[src/rtl/sample_serializer.sv]
// sample_serializer: requests one sample from the sample generator per frame
// and shifts it out as a left-justified mono frame (left slot, then the same
// word in the right slot) on the DAC pins bclk / lrclk / sdata.
module sample_serializer #(
  parameter int SAMPLE_WIDTH = 16,
  parameter int BCLK_DIV     = 4,   // clk cycles per bclk half-period, >= 2
  parameter int TIMEOUT      = 8    // max WAIT cycles before giving up
) (
  input  logic                    clk,
  input  logic                    reset,
  input  logic                    new_frame,
  output logic                    generate_next,
  input  logic                    sample_ready,
  input  logic [SAMPLE_WIDTH-1:0] sample,
  output logic                    busy,
  output logic                    bclk,
  output logic                    lrclk,
  output logic                    sdata,
  output logic                    frame_dropped,
  output logic                    timed_out
);

  localparam int BIT_W  = $clog2(2 * SAMPLE_WIDTH);
  localparam int DIV_W  = $clog2(BCLK_DIV);
  localparam int TCNT_W = $clog2(TIMEOUT + 1);

  localparam logic [BIT_W-1:0]  LEFT_LAST  = BIT_W'(SAMPLE_WIDTH - 1);
  localparam logic [BIT_W-1:0]  RIGHT_LAST = BIT_W'(2 * SAMPLE_WIDTH - 1);
  localparam logic [DIV_W-1:0]  DIV_LAST   = DIV_W'(BCLK_DIV - 1);
  localparam logic [TCNT_W-1:0] TCNT_LAST  = TCNT_W'(TIMEOUT);

  typedef enum logic [1:0] {
    IDLE,
    REQUEST,
    WAIT,
    SHIFT
  } state_t;

  state_t                  state;
  logic [SAMPLE_WIDTH-1:0] held_word;  // word replayed for the right slot
  logic [SAMPLE_WIDTH-1:0] shreg;      // MSB is the bit currently on sdata
  logic [BIT_W-1:0]        bit_cnt;    // 0..2*SAMPLE_WIDTH-1 across both slots
  logic [DIV_W-1:0]        div_cnt;
  logic [TCNT_W-1:0]       tcnt;
  logic [TCNT_W-1:0]       tcnt_next;

  assign tcnt_next = tcnt + TCNT_W'(1);

  // Handshake FSM, bclk divider and serial shifter; all outputs registered.
  // NOTE: every register here is written with <= so all updates in a cycle
  // see the pre-edge values; a blocking = would let later statements see
  // half-updated state and break the shift/divider ordering.
  always_ff @(posedge clk) begin
    if (reset) begin
      state         <= IDLE;
      generate_next <= 1'b0;
      busy          <= 1'b0;
      bclk          <= 1'b0;
      lrclk         <= 1'b0;
      sdata         <= 1'b0;
      frame_dropped <= 1'b0;
      timed_out     <= 1'b0;
      held_word     <= '0;
      shreg         <= '0;
      bit_cnt       <= '0;
      div_cnt       <= '0;
      tcnt          <= '0;
    end else begin
      // A request arriving while a frame is in flight is discarded.
      if (new_frame && state != IDLE) frame_dropped <= 1'b1;

      case (state)
        IDLE: begin
          if (new_frame) begin
            state         <= REQUEST;
            generate_next <= 1'b1;
            busy          <= 1'b1;
          end
        end

        REQUEST: begin
          generate_next <= 1'b0;
          tcnt          <= '0;
          state         <= WAIT;
        end

        WAIT: begin
          tcnt <= tcnt_next;
          if (sample_ready) begin
            held_word <= sample;
            shreg     <= sample;
            sdata     <= sample[SAMPLE_WIDTH-1];
            bit_cnt   <= '0;
            div_cnt   <= '0;
            bclk      <= 1'b0;
            lrclk     <= 1'b0;
            state     <= SHIFT;
          end else if (tcnt_next == TCNT_LAST) begin
            // Generator never answered: send silence and flag it.
            held_word <= '0;
            shreg     <= '0;
            sdata     <= 1'b0;
            bit_cnt   <= '0;
            div_cnt   <= '0;
            bclk      <= 1'b0;
            lrclk     <= 1'b0;
            timed_out <= 1'b1;
            state     <= SHIFT;
          end
        end

        SHIFT: begin
          if (div_cnt == DIV_LAST) begin
            div_cnt <= '0;
            bclk    <= ~bclk;
            // Data only moves on the falling bclk edge (bclk currently high).
            if (bclk) begin
              if (bit_cnt == RIGHT_LAST) begin
                state   <= IDLE;
                busy    <= 1'b0;
                bclk    <= 1'b0;
                lrclk   <= 1'b0;
                sdata   <= 1'b0;
                bit_cnt <= '0;
              end else begin
                bit_cnt <= bit_cnt + BIT_W'(1);
                if (bit_cnt == LEFT_LAST) begin
                  lrclk <= 1'b1;
                  shreg <= held_word;
                  sdata <= held_word[SAMPLE_WIDTH-1];
                end else begin
                  shreg <= {shreg[SAMPLE_WIDTH-2:0], 1'b0};
                  sdata <= shreg[SAMPLE_WIDTH-2];
                end
              end
            end
          end else begin
            div_cnt <= div_cnt + DIV_W'(1);
          end
        end

        default: state <= IDLE;
      endcase
    end
  end

endmodule

[config.mk]
export PLATFORM = asap7
export DESIGN_NAME = sample_serializer
export DESIGN_NICKNAME = d
export VERILOG_FILES = /design/src/rtl/sample_serializer.sv
export SDC_FILE = /design/constraint.sdc
export NUM_CORES = 1
export LEC_CHECK = 0
export BUFFER_PORTS_ARGS = -buffer_cell BUFx2_ASAP7_75t_R
export CORE_MARGIN = 2.5
export CORE_UTILIZATION = 60
export CORNER = TC
export DETAILED_ROUTE_END_ITERATION = 10
export GPL_TIMING_DRIVEN = 0
export PLACE_DENSITY = 0.92
export SYNTH_ARGS = -nofsm -noshare
export SYNTH_HDL_FRONTEND = slang
export SYNTH_SLANG_ARGS = --single-unit
[constraint.sdc]
# times in ps, capacitances in fF
create_clock -name clk -period 310 [get_ports clk]
set_input_delay 77.5 -clock clk [delete_from_list [all_inputs] [get_ports clk]]
set_output_delay 77.5 -clock clk [all_outputs]
set_load 1 [all_outputs]
==> flow_summary.yaml, run 1 <==
drt:
  final_antenna_net_count: 0
  drtIter0Drc: 91
  firstDrtPassIters: 3
  avgRoutedWirePerCell_um: 2.11
  drc: 0
  drt-total-wl_um: 923
  viasPerCell: 7.62
  vias: 3328
pwr:
  p_comb_frac: 0.254
  power.density_mw_per_mm2: 8590
  ir_drop_uv: 2450
  power.share.clock: 0.229
  leakage_uw: 0.0433
  p_int_uw: 296
  switchingPower_uw: 125
  sw_frac_of_total: 0.298
  seqPwrFrac: 0.517
global_route:
  grt_use_m2: 0.133
  grt_pass1_vias: 3063
  grt_usage: 0.0602
  gr-total-overflow: 0
  use_m4: 0.0163
  grt_max_degree: 15
  busiest_layer: "M2"
  m3_usage: 0.122
  grt_pass1_wl_um: 1470
timing:
  fin_crit_sh: 0.936
  min_period_ps: 290
  fin_skew_ps: 6.23
  tightest_slew_ps: 66.5
  hold_slack_ps: 41.7
  tns_ps: 0
  slew_viol_final: 0
  rsz0062_at_grt: "false"
  hold_viol: 0
  fmax_mhz: 3450
  relSlewSlack: 0.792
  finalSetupViolations: 0
worst_hold_path:
  hold_start: "reset"
  min_path_type: "in2reg"
  hold_end: "bit_cnt[1]"
  holdPathStages: 3
finish:
  n_fill_cell: 360
  nets: 395
  n_antenna_cell: 0
  final_cell_area_um2: 49.0
  syn2layout_area_growth_pct: 9.83
  drive_gt1_frac: 0.373
worst_setup_path:
  crit_arrival_ps: 337
  r2r_start: "bit_cnt[0]"
  crit_slowest_cell: "DFFHQNx1"
  r2r_setup_slack_ps: 20
  cp_cell_sequence: "OR4x1, BUFx3, BUFx2, OA21x2, AOI211x1, OA221x2"
  rr_endpoint: "shreg[11]"
  reg2reg_depth: 6
  worstSetupPathType: "reg2reg"
  end_kind: "flop"
  max_stage_delay_ps: 73
  crit_fanout: 10
  startpoint_type: "flop"
  crit_required_ps: 357
cts:
  cts_root_buf: "BUFx2"
  clk_pin_slew_ps: 45
  holdBufCountCts: 0
  cts_setup_buffers: 0
  cts.path.max_buffers: 2
  numClockSinks: 51
  cts_buffers: 5
  cts-resized-gates: 0
  clk_latency_ps: 59
  cts_htree_levels: 2
  cts_tree: "built"
floorplanning:
  die_h_um: 13.6
  die_area_um2: 186
  io_pins: 27
  die_x_um: 13.6
  core-area_um2: 71.9
  initial_core_util: 0.621
  row_count: 31
synthesis:
  syn_nets: 362
  ys_types: 31
  synth_cells: 342
  ys.flop_type: "DFFHQNx1"
  syn-cell-area_um2: 44.7
  avgSynthCellArea_um2: 0.131
  ys_warn_count: 1
  synth-seq-cells: 51
  synth-async-reset-ratio: 0
  yosysSeqAreaShare: 0.333
status:
  status: "finished clean"
placed_design:
  routabilityCongestion: 0.567
  port_buffers: 26
  dpl-instance-area_um2: 48.4
  place.detailed.hpwl_um: 699
job:
  cap_violations: 0
==> final cells by class <==
cell class / count / area (um2) / share of cell area
Buffer: 35 / 3.12 / 0.0636
Inverter: 40 / 1.76 / 0.0360
Timing Repair Buffer: 26 / 1.90 / 0.0386
Clock buffer: 7 / 0.685 / 0.0140
Multi-Input combinational cell: 216 / 24.9 / 0.508
Sequential cell: 51 / 14.9 / 0.303
Tap cell: 62 / 1.81 / 0.0369
==> placed cells by master, fill, tap and decap left out, types with 3 or more instances in the layout <==
cell type  Yosys  final
OR4x1         18     18
OR3x1         16     16
AND3x1        29     29
OA211x2        9      9
BUFx2         22     53
AOI21x1       22     22
AO21x1        18     18
OA221x2       14     14
OA21x2        35     35
NAND2x1       10     10
AOI211x1      13     13
INVx1         39     39
DFFHQNx1      51     51
AO221x1        3      3
NOR2x1         9      9
BUFx3          8      8
OR2x2          6      6
BUFx6f         3      3
==> cells in the mapped netlist (3+ instances only) <==
master	instances	area, um2
NAND2x1	10	0.875
BUFx6f	3	0.437
BUFx3	8	0.700
OA221x2	14	3.27
AOI211x1	13	2.27
INVx1	39	1.71
AO21x1	18	1.57
AND3x1	29	2.54
AOI21x1	22	2.57
BUFx2	22	1.60
OR2x2	6	0.525
DFFHQNx1	51	14.9
OA21x2	35	3.57
OR4x1	18	1.84
AO221x1	3	0.437
NOR2x1	9	0.787
OA211x2	9	1.05
OR3x1	16	1.40
==> logic make-up (layout without fill, tap and decap cells) <==
kind of cell    Yosys count  in the layout  share of synthesized area
compound gates          118            118                      0.345
simple gates             97             97                      0.209
buf+inv                  75            108                      0.109
flops                    51             51                      0.333
xor+xnor                  1              1                    0.00359
==> metrics by stage <==
| step | setup slack, ps | std cells | utilization | total power, uW |
|---|---|---|---|---|
| after floorplan | 48.0 | 342 | - | 314 |
| after CTS | 22.8 | 437 | 0.682 | 421 |
| after detailed placement | 24.3 | 430 | 0.673 | 333 |
| after global placement | 26.7 | 430 | 0.673 | 331 |
| after global routing | 13.2 | 437 | 0.682 | 431 |
| final | 19.9 | 437 | 0.682 | 421 |
==> registers in the layout, indices dropped and copies added (netlist names) <==
signal         flops
held_word         16
shreg             15
bit_cnt            5
tcnt               4
div_cnt            2
state              2
bclk               1
busy               1
frame_dropped      1
generate_next      1
lrclk              1
sdata              1
timed_out          1
==> power by group through the flow <==
stage	registers [uW]	clock network, uW	logic, uW
3_3_place_gp	227	0	105
2_1_floorplan	226	0	88.6
5_1_grt	218	102	111
3_5_place_dp	227	0	106
4_1_cts	218	96.4	106
6_report	218	96.5	107
==> how the worst max path moves through the flow <==
stage,from,to,slack [ps],cells past startpoint
6_report,bit_cnt[0],shreg[11],20,6
5_1_grt,bit_cnt[0],shreg[11],13,6
4_1_cts,bit_cnt[0],shreg[11],23,6
3_5_place_dp,sample_ready,held_word[1],24,6
3_3_place_gp,sample_ready,held_word[7],27,6
2_1_floorplan,bit_cnt[0],shreg[14],48,6
==> critical path: cells and delay by family (launching register included) <==
family | cells | cell delay (ps)
buffers and inverters | 2 | 72
and+or+nand+nor | 1 | 57
AOI/OAI and AO/OA | 3 | 74
DFF | 1 | 73
==> routing by layer <==
metal | wire (um) | share of wire | vias up
M7 | 0 | 0 | -
M6 | 0 | 0 | 0
M5 | 38 | 0.041 | 0
M4 | 94 | 0.10 | 26
M3 | 452 | 0.49 | 208
M2 | 338 | 0.37 | 1808
M1 | - | - | 1286
No activity file was read; power rests on OpenSTA's default activity.
==> inputs of run 2 (changes only) <==
--- a/config.mk
+++ b/config.mk
@@ -6,12 +6,12 @@
 export NUM_CORES = 1
 export LEC_CHECK = 0
 export BUFFER_PORTS_ARGS = -buffer_cell BUFx2_ASAP7_75t_R
-export CORE_MARGIN = 2.5
-export CORE_UTILIZATION = 60
+export CORE_MARGIN = 2
+export CORE_UTILIZATION = 55
 export CORNER = TC
 export DETAILED_ROUTE_END_ITERATION = 10
 export GPL_TIMING_DRIVEN = 0
-export PLACE_DENSITY = 0.92
+export PLACE_DENSITY = 0.87
 export SYNTH_ARGS = -nofsm -noshare
 export SYNTH_HDL_FRONTEND = slang
 export SYNTH_SLANG_ARGS = --single-unit
==> flow_summary.yaml, run 2 (synthesis results as in run 1) <==
worst_setup_path:
  crit_arrival_ps: 335
  cp_cell_sequence: "OR4x1, BUFx3, BUFx2, OA21x2, AOI211x1, OA221x2"
  max_stage_delay_ps: 73
  worstSetupPathType: "reg2reg"
  r2r_start: "bit_cnt[0]"
  startpoint_type: "flop"
  end_kind: "flop"
  startpoint: "bit_cnt[0]"
  path_delay_family: "flip-flops"
  crit_buf_inv: 2
  crit_fanout: 10
  crit_slowest_cell: "DFFHQNx1"
  crit_required_ps: 358
timing:
  finalSetupViolations: 0
  min_period_ps: 287
  fmax_mhz: 3480
  rsz0062_at_grt: "false"
  relSlewSlack: 0.783
  tns_ps: 0
  tightest_slew_ps: 69.4
  fin_skew_ps: 6.61
  slew_viol_final: 0
  fin_crit_sh: 0.927
  hold_viol: 0
finish:
  top_regs: "held_word (16), shreg (15), bit_cnt (5)"
  layout_commonest_cell: "BUFx2"
  n_antenna_cell: 0
  final_cell_mix: "BUFx2, DFFHQNx1, INVx1, OA21x2, AND3x1"
  drive_gt1_frac: 0.375
  multiInputGateArea_um2: 24.9
  final_cells: 440
  final_cell_area_um2: 49.5
  max_flop_register: "held_word"
  regArea_um2: 14.9
  syn2layout_area_growth_pct: 10.7
  n_fill_cell: 372
  post-route-util: 0.642
  largest_reg_flops: 16
  nets: 395
floorplanning:
  row_count: 32
  initial_core_util: 0.580
  die_h_um: 13.0
  io_pins: 27
  core-area_um2: 77.0
  die_x_um: 13.0
  die_area_um2: 169
placed_design:
  place.detailed.hpwl_um: 682
  placed_cells: 432
  port_buffers: 26
  routabilityCongestion: 0.577
  dpl-instance-area_um2: 48.4
drt:
  firstDrtPassIters: 4
  avgRoutedWirePerCell_um: 2.04
  drtIter0Drc: 88
  vias: 3342
  final_antenna_net_count: 0
  viasPerCell: 7.60
  drc: 0
  drt-total-wl_um: 898
global_route:
  use_m4: 0.0178
  grt_max_degree: 16
  grt_pass1_wl_um: 1440
  grt_usage: 0.0653
  busiest_layer: "M2"
  gr-total-overflow: 0
  grt_pass1_vias: 2973
  grt_use_m2: 0.151
  m3_usage: 0.127
cts:
  cts_setup_buffers: 0
  cts_tree: "built"
  cts_htree_levels: 2
  cts_buffers: 5
  cts.path.max_buffers: 2
  holdBufCountCts: 0
  clk_pin_slew_ps: 49
  clk_latency_ps: 60
  numClockSinks: 51
  cts-resized-gates: 0
  cts_root_buf: "BUFx2"
worst_hold_path:
  hold_start: "reset"
  min_path_type: "in2reg"
pwr:
  ir_drop_uv: 2800
  switchingPower_uw: 129
  power.density_mw_per_mm2: 9080
  power.share.clock: 0.278
  p_comb_frac: 0.237
  seqPwrFrac: 0.485
  leakage_uw: 0.0438
  sw_frac_of_total: 0.288
  power_uw: 449
  p_int_uw: 320
job:
  cap_violations: 0
status:
  status: "finished clean"
==> run 2: power by group through the flow <==
stage / logic, uW / registers, uW / clock network (uW)
2_1_floorplan: 88.6 / 226 / 0
5_1_grt: 111 / 218 / 131
6_report: 106 / 218 / 125
4_1_cts: 106 / 218 / 125
3_5_place_dp: 106 / 227 / 0
3_3_place_gp: 105 / 227 / 0
==> run 2: final timing paths <==
| kind | cells after the start | endpoint | slack [ps] |
|---|---|---|---|
| setup reg to reg | 6 | shreg[10] | 23 |
| hold reg to reg | 1 | frame_dropped | 53 |
| hold / removal | 3 | generate_next | 39 |
| setup / recovery | 6 | shreg[10] | 23 |
==> run 2: worst register-to-register path: stages (launching register included) <==
cell	delay [ps]
DFFHQNx1	73
OR4x1	57
BUFx3	37
BUFx2	36
OA21x2	33
AOI211x1	16
OA221x2	24
==> run 2: final cells by class <==
type,instances,share of cell area
plain buffers,35,0.0631
clock buffers,8,0.0209
inverters,40,0.0357
multi-input cells,216,0.504
flip-flops and latches,51,0.301
well taps,64,0.0377
repair buffers,26,0.0383
==> run 2: metrics by stage <==
step / setup slack (ps) / hold WS (ps)
floorplan: 48.0 / 51.9
global placement: 27.2 / 53.3
detailed placement: 25.3 / 54.1
CTS: 25.6 / 38.0
global route: 13.3 / 35.5
finish: 22.7 / 39.1
==> run 2: metal layers <==
layer,up-vias,wire length (um)
M7,-,0
M6,0,0
M5,0,33
M4,32,103
M3,213,424
M2,1810,337
M1,1287,-
==> inputs of run 3 (changes only) <==
--- a/config.mk
+++ b/config.mk
@@ -5,7 +5,7 @@
 export SDC_FILE = /design/constraint.sdc
 export NUM_CORES = 1
 export LEC_CHECK = 0
-export BUFFER_PORTS_ARGS = -buffer_cell BUFx2_ASAP7_75t_R
+export BUFFER_PORTS_ARGS = -buffer_cell BUFx4_ASAP7_75t_R
 export CORE_MARGIN = 2
 export CORE_UTILIZATION = 55
 export CORNER = TC
==> flow_summary.yaml, run 3 (synthesis results as in run 1) <==
finish:
  largest_reg_flops: 16
  n_antenna_cell: 0
  top_regs: "held_word (16), shreg (15), bit_cnt (5)"
  post-route-util: 0.646
  final_cell_area_um2: 49.8
  max_flop_register: "held_word"
  final_cell_mix: "DFFHQNx1, INVx1, OA21x2, AND3x1, BUFx2"
  syn2layout_area_growth_pct: 11.4
  nets: 395
  layout_commonest_cell: "DFFHQNx1"
  drive_gt1_frac: 0.375
timing:
  fin_skew_ps: 6.25
  rsz0062_at_grt: "false"
  tns_ps: 0
  fin_crit_sh: 0.930
  tightest_slew_ps: 68.6
  min_period_ps: 288
  slew_viol_final: 0
  hold_slack_ps: 43.9
  relSlewSlack: 0.786
  finalSetupViolations: 0
  hold_viol: 0
  fmax_mhz: 3470
cts:
  cts_tree: "built"
  cts_setup_buffers: 0
  cts-resized-gates: 0
  cts_htree_levels: 2
  numClockSinks: 51
  holdBufCountCts: 0
  clk_pin_slew_ps: 46
  cts.path.max_buffers: 2
  cts_root_buf: "BUFx2"
  clk_latency_ps: 60
  cts_buffers: 5
drt:
  drtIter0Drc: 85
  drc: 0
  firstDrtPassIters: 4
  final_antenna_net_count: 0
  wl_m3_um: 430
  wl_m2_um: 355
  wl_m4_um: 89
  drt-total-wl_um: 904
  avgRoutedWirePerCell_um: 2.05
  viasPerCell: 7.53
  vias: 3315
pwr:
  leakage_uw: 0.0446
  switchingPower_uw: 128
  power.density_mw_per_mm2: 8310
  power.share.clock: 0.208
  p_comb_frac: 0.266
  seqPwrFrac: 0.526
  ir_drop_uv: 2970
  sw_frac_of_total: 0.309
  p_int_uw: 286
  power_uw: 414
floorplanning:
  io_pins: 27
  die_area_um2: 169
  die_x_um: 13.0
  row_count: 32
  initial_core_util: 0.580
  die_h_um: 13.0
  core-area_um2: 77.0
worst_setup_path:
  crit_arrival_ps: 336
  worstSetupPathType: "reg2reg"
  crit_fanout: 10
  cp_cell_sequence: "OR4x1, BUFx3, BUFx2, OA21x2, AOI211x1, OA221x2"
  crit_buf_inv: 2
  crit_slowest_cell: "DFFHQNx1"
  crit_required_ps: 358
  path_delay_family: "flip-flops"
  startpoint_type: "flop"
  max_stage_delay_ps: 73
  end_kind: "flop"
worst_hold_path:
  min_path_type: "in2reg"
global_route:
  m3_usage: 0.130
  gr-total-overflow: 0
  grt_use_m2: 0.156
  use_m4: 0.0157
  busiest_layer: "M2"
  grt_pass1_vias: 3072
  grt_max_degree: 16
  grt_usage: 0.0663
  grt_pass1_wl_um: 1480
placed_design:
  dpl-instance-area_um2: 49.2
  routabilityCongestion: 0.575
  place.detailed.hpwl_um: 687
  port_buffers: 26
job:
  cap_violations: 0
status:
  status: "finished clean"
==> run 3: changes by cell type in the layout (fill, tap and decap cells not counted) <==
| cell | previous run | this run |
|---|---|---|
| BUFx4 | 0 | 26 |
| BUFx24 | 1 | 0 |
| BUFx4f | 3 | 1 |
| BUFx2 | 53 | 28 |
| INVx3 | 0 | 2 |
==> run 3: area by class of cell <==
class,instances,area [um2]
fillers,386,27.2
multi-input cells,216,24.9
flip-flops and latches,51,14.9
plain buffers,35,3.12
repair buffers,26,2.65
well taps,64,1.87
inverters,40,1.76
clock buffers,6,0.437
clock inverters,2,0.146
==> run 3: per-stage QoR <==
| step | std cells | setup WS, ps |
|---|---|---|
| floorplan | 342 | 48.0 |
| global placement | 432 | 22.9 |
| detailed placement | 432 | 20.7 |
| CTS | 440 | 24.4 |
| global route | 440 | 13.1 |
| finish | 440 | 21.7 |
==> run 3: final timing paths <==
check,slack (ps),start,end,cells after the start
setup / recovery,22,bit_cnt[0],shreg[9],6
hold / removal,44,reset,generate_next,3
setup reg to reg,22,bit_cnt[0],shreg[9],6
hold reg to reg,54,frame_dropped,frame_dropped,1
==> run 3: power by group through the flow <==
stage	sequential (uW)	clock, uW	combinational [uW]
3_5_place_dp	227	0	109
3_3_place_gp	227	0	108
6_report	218	85.9	110
4_1_cts	218	86.2	110
2_1_floorplan	226	0	88.6
5_1_grt	218	91.9	114
==> run 3: tightest hold or removal path, delay by kind of cell <==
kind	cells	cell delay, ps
compound gates	1	19
buf+inv	2	29
==> run 3: metal layers <==
| metal | part of all wire | up-vias |
|---|---|---|
| M1 | - | 1287 |
| M2 | 0.39 | 1787 |
| M3 | 0.48 | 216 |
| M4 | 0.098 | 25 |
| M5 | 0.031 | 0 |
| M6 | 0 | 0 |
| M7 | 0 | - |
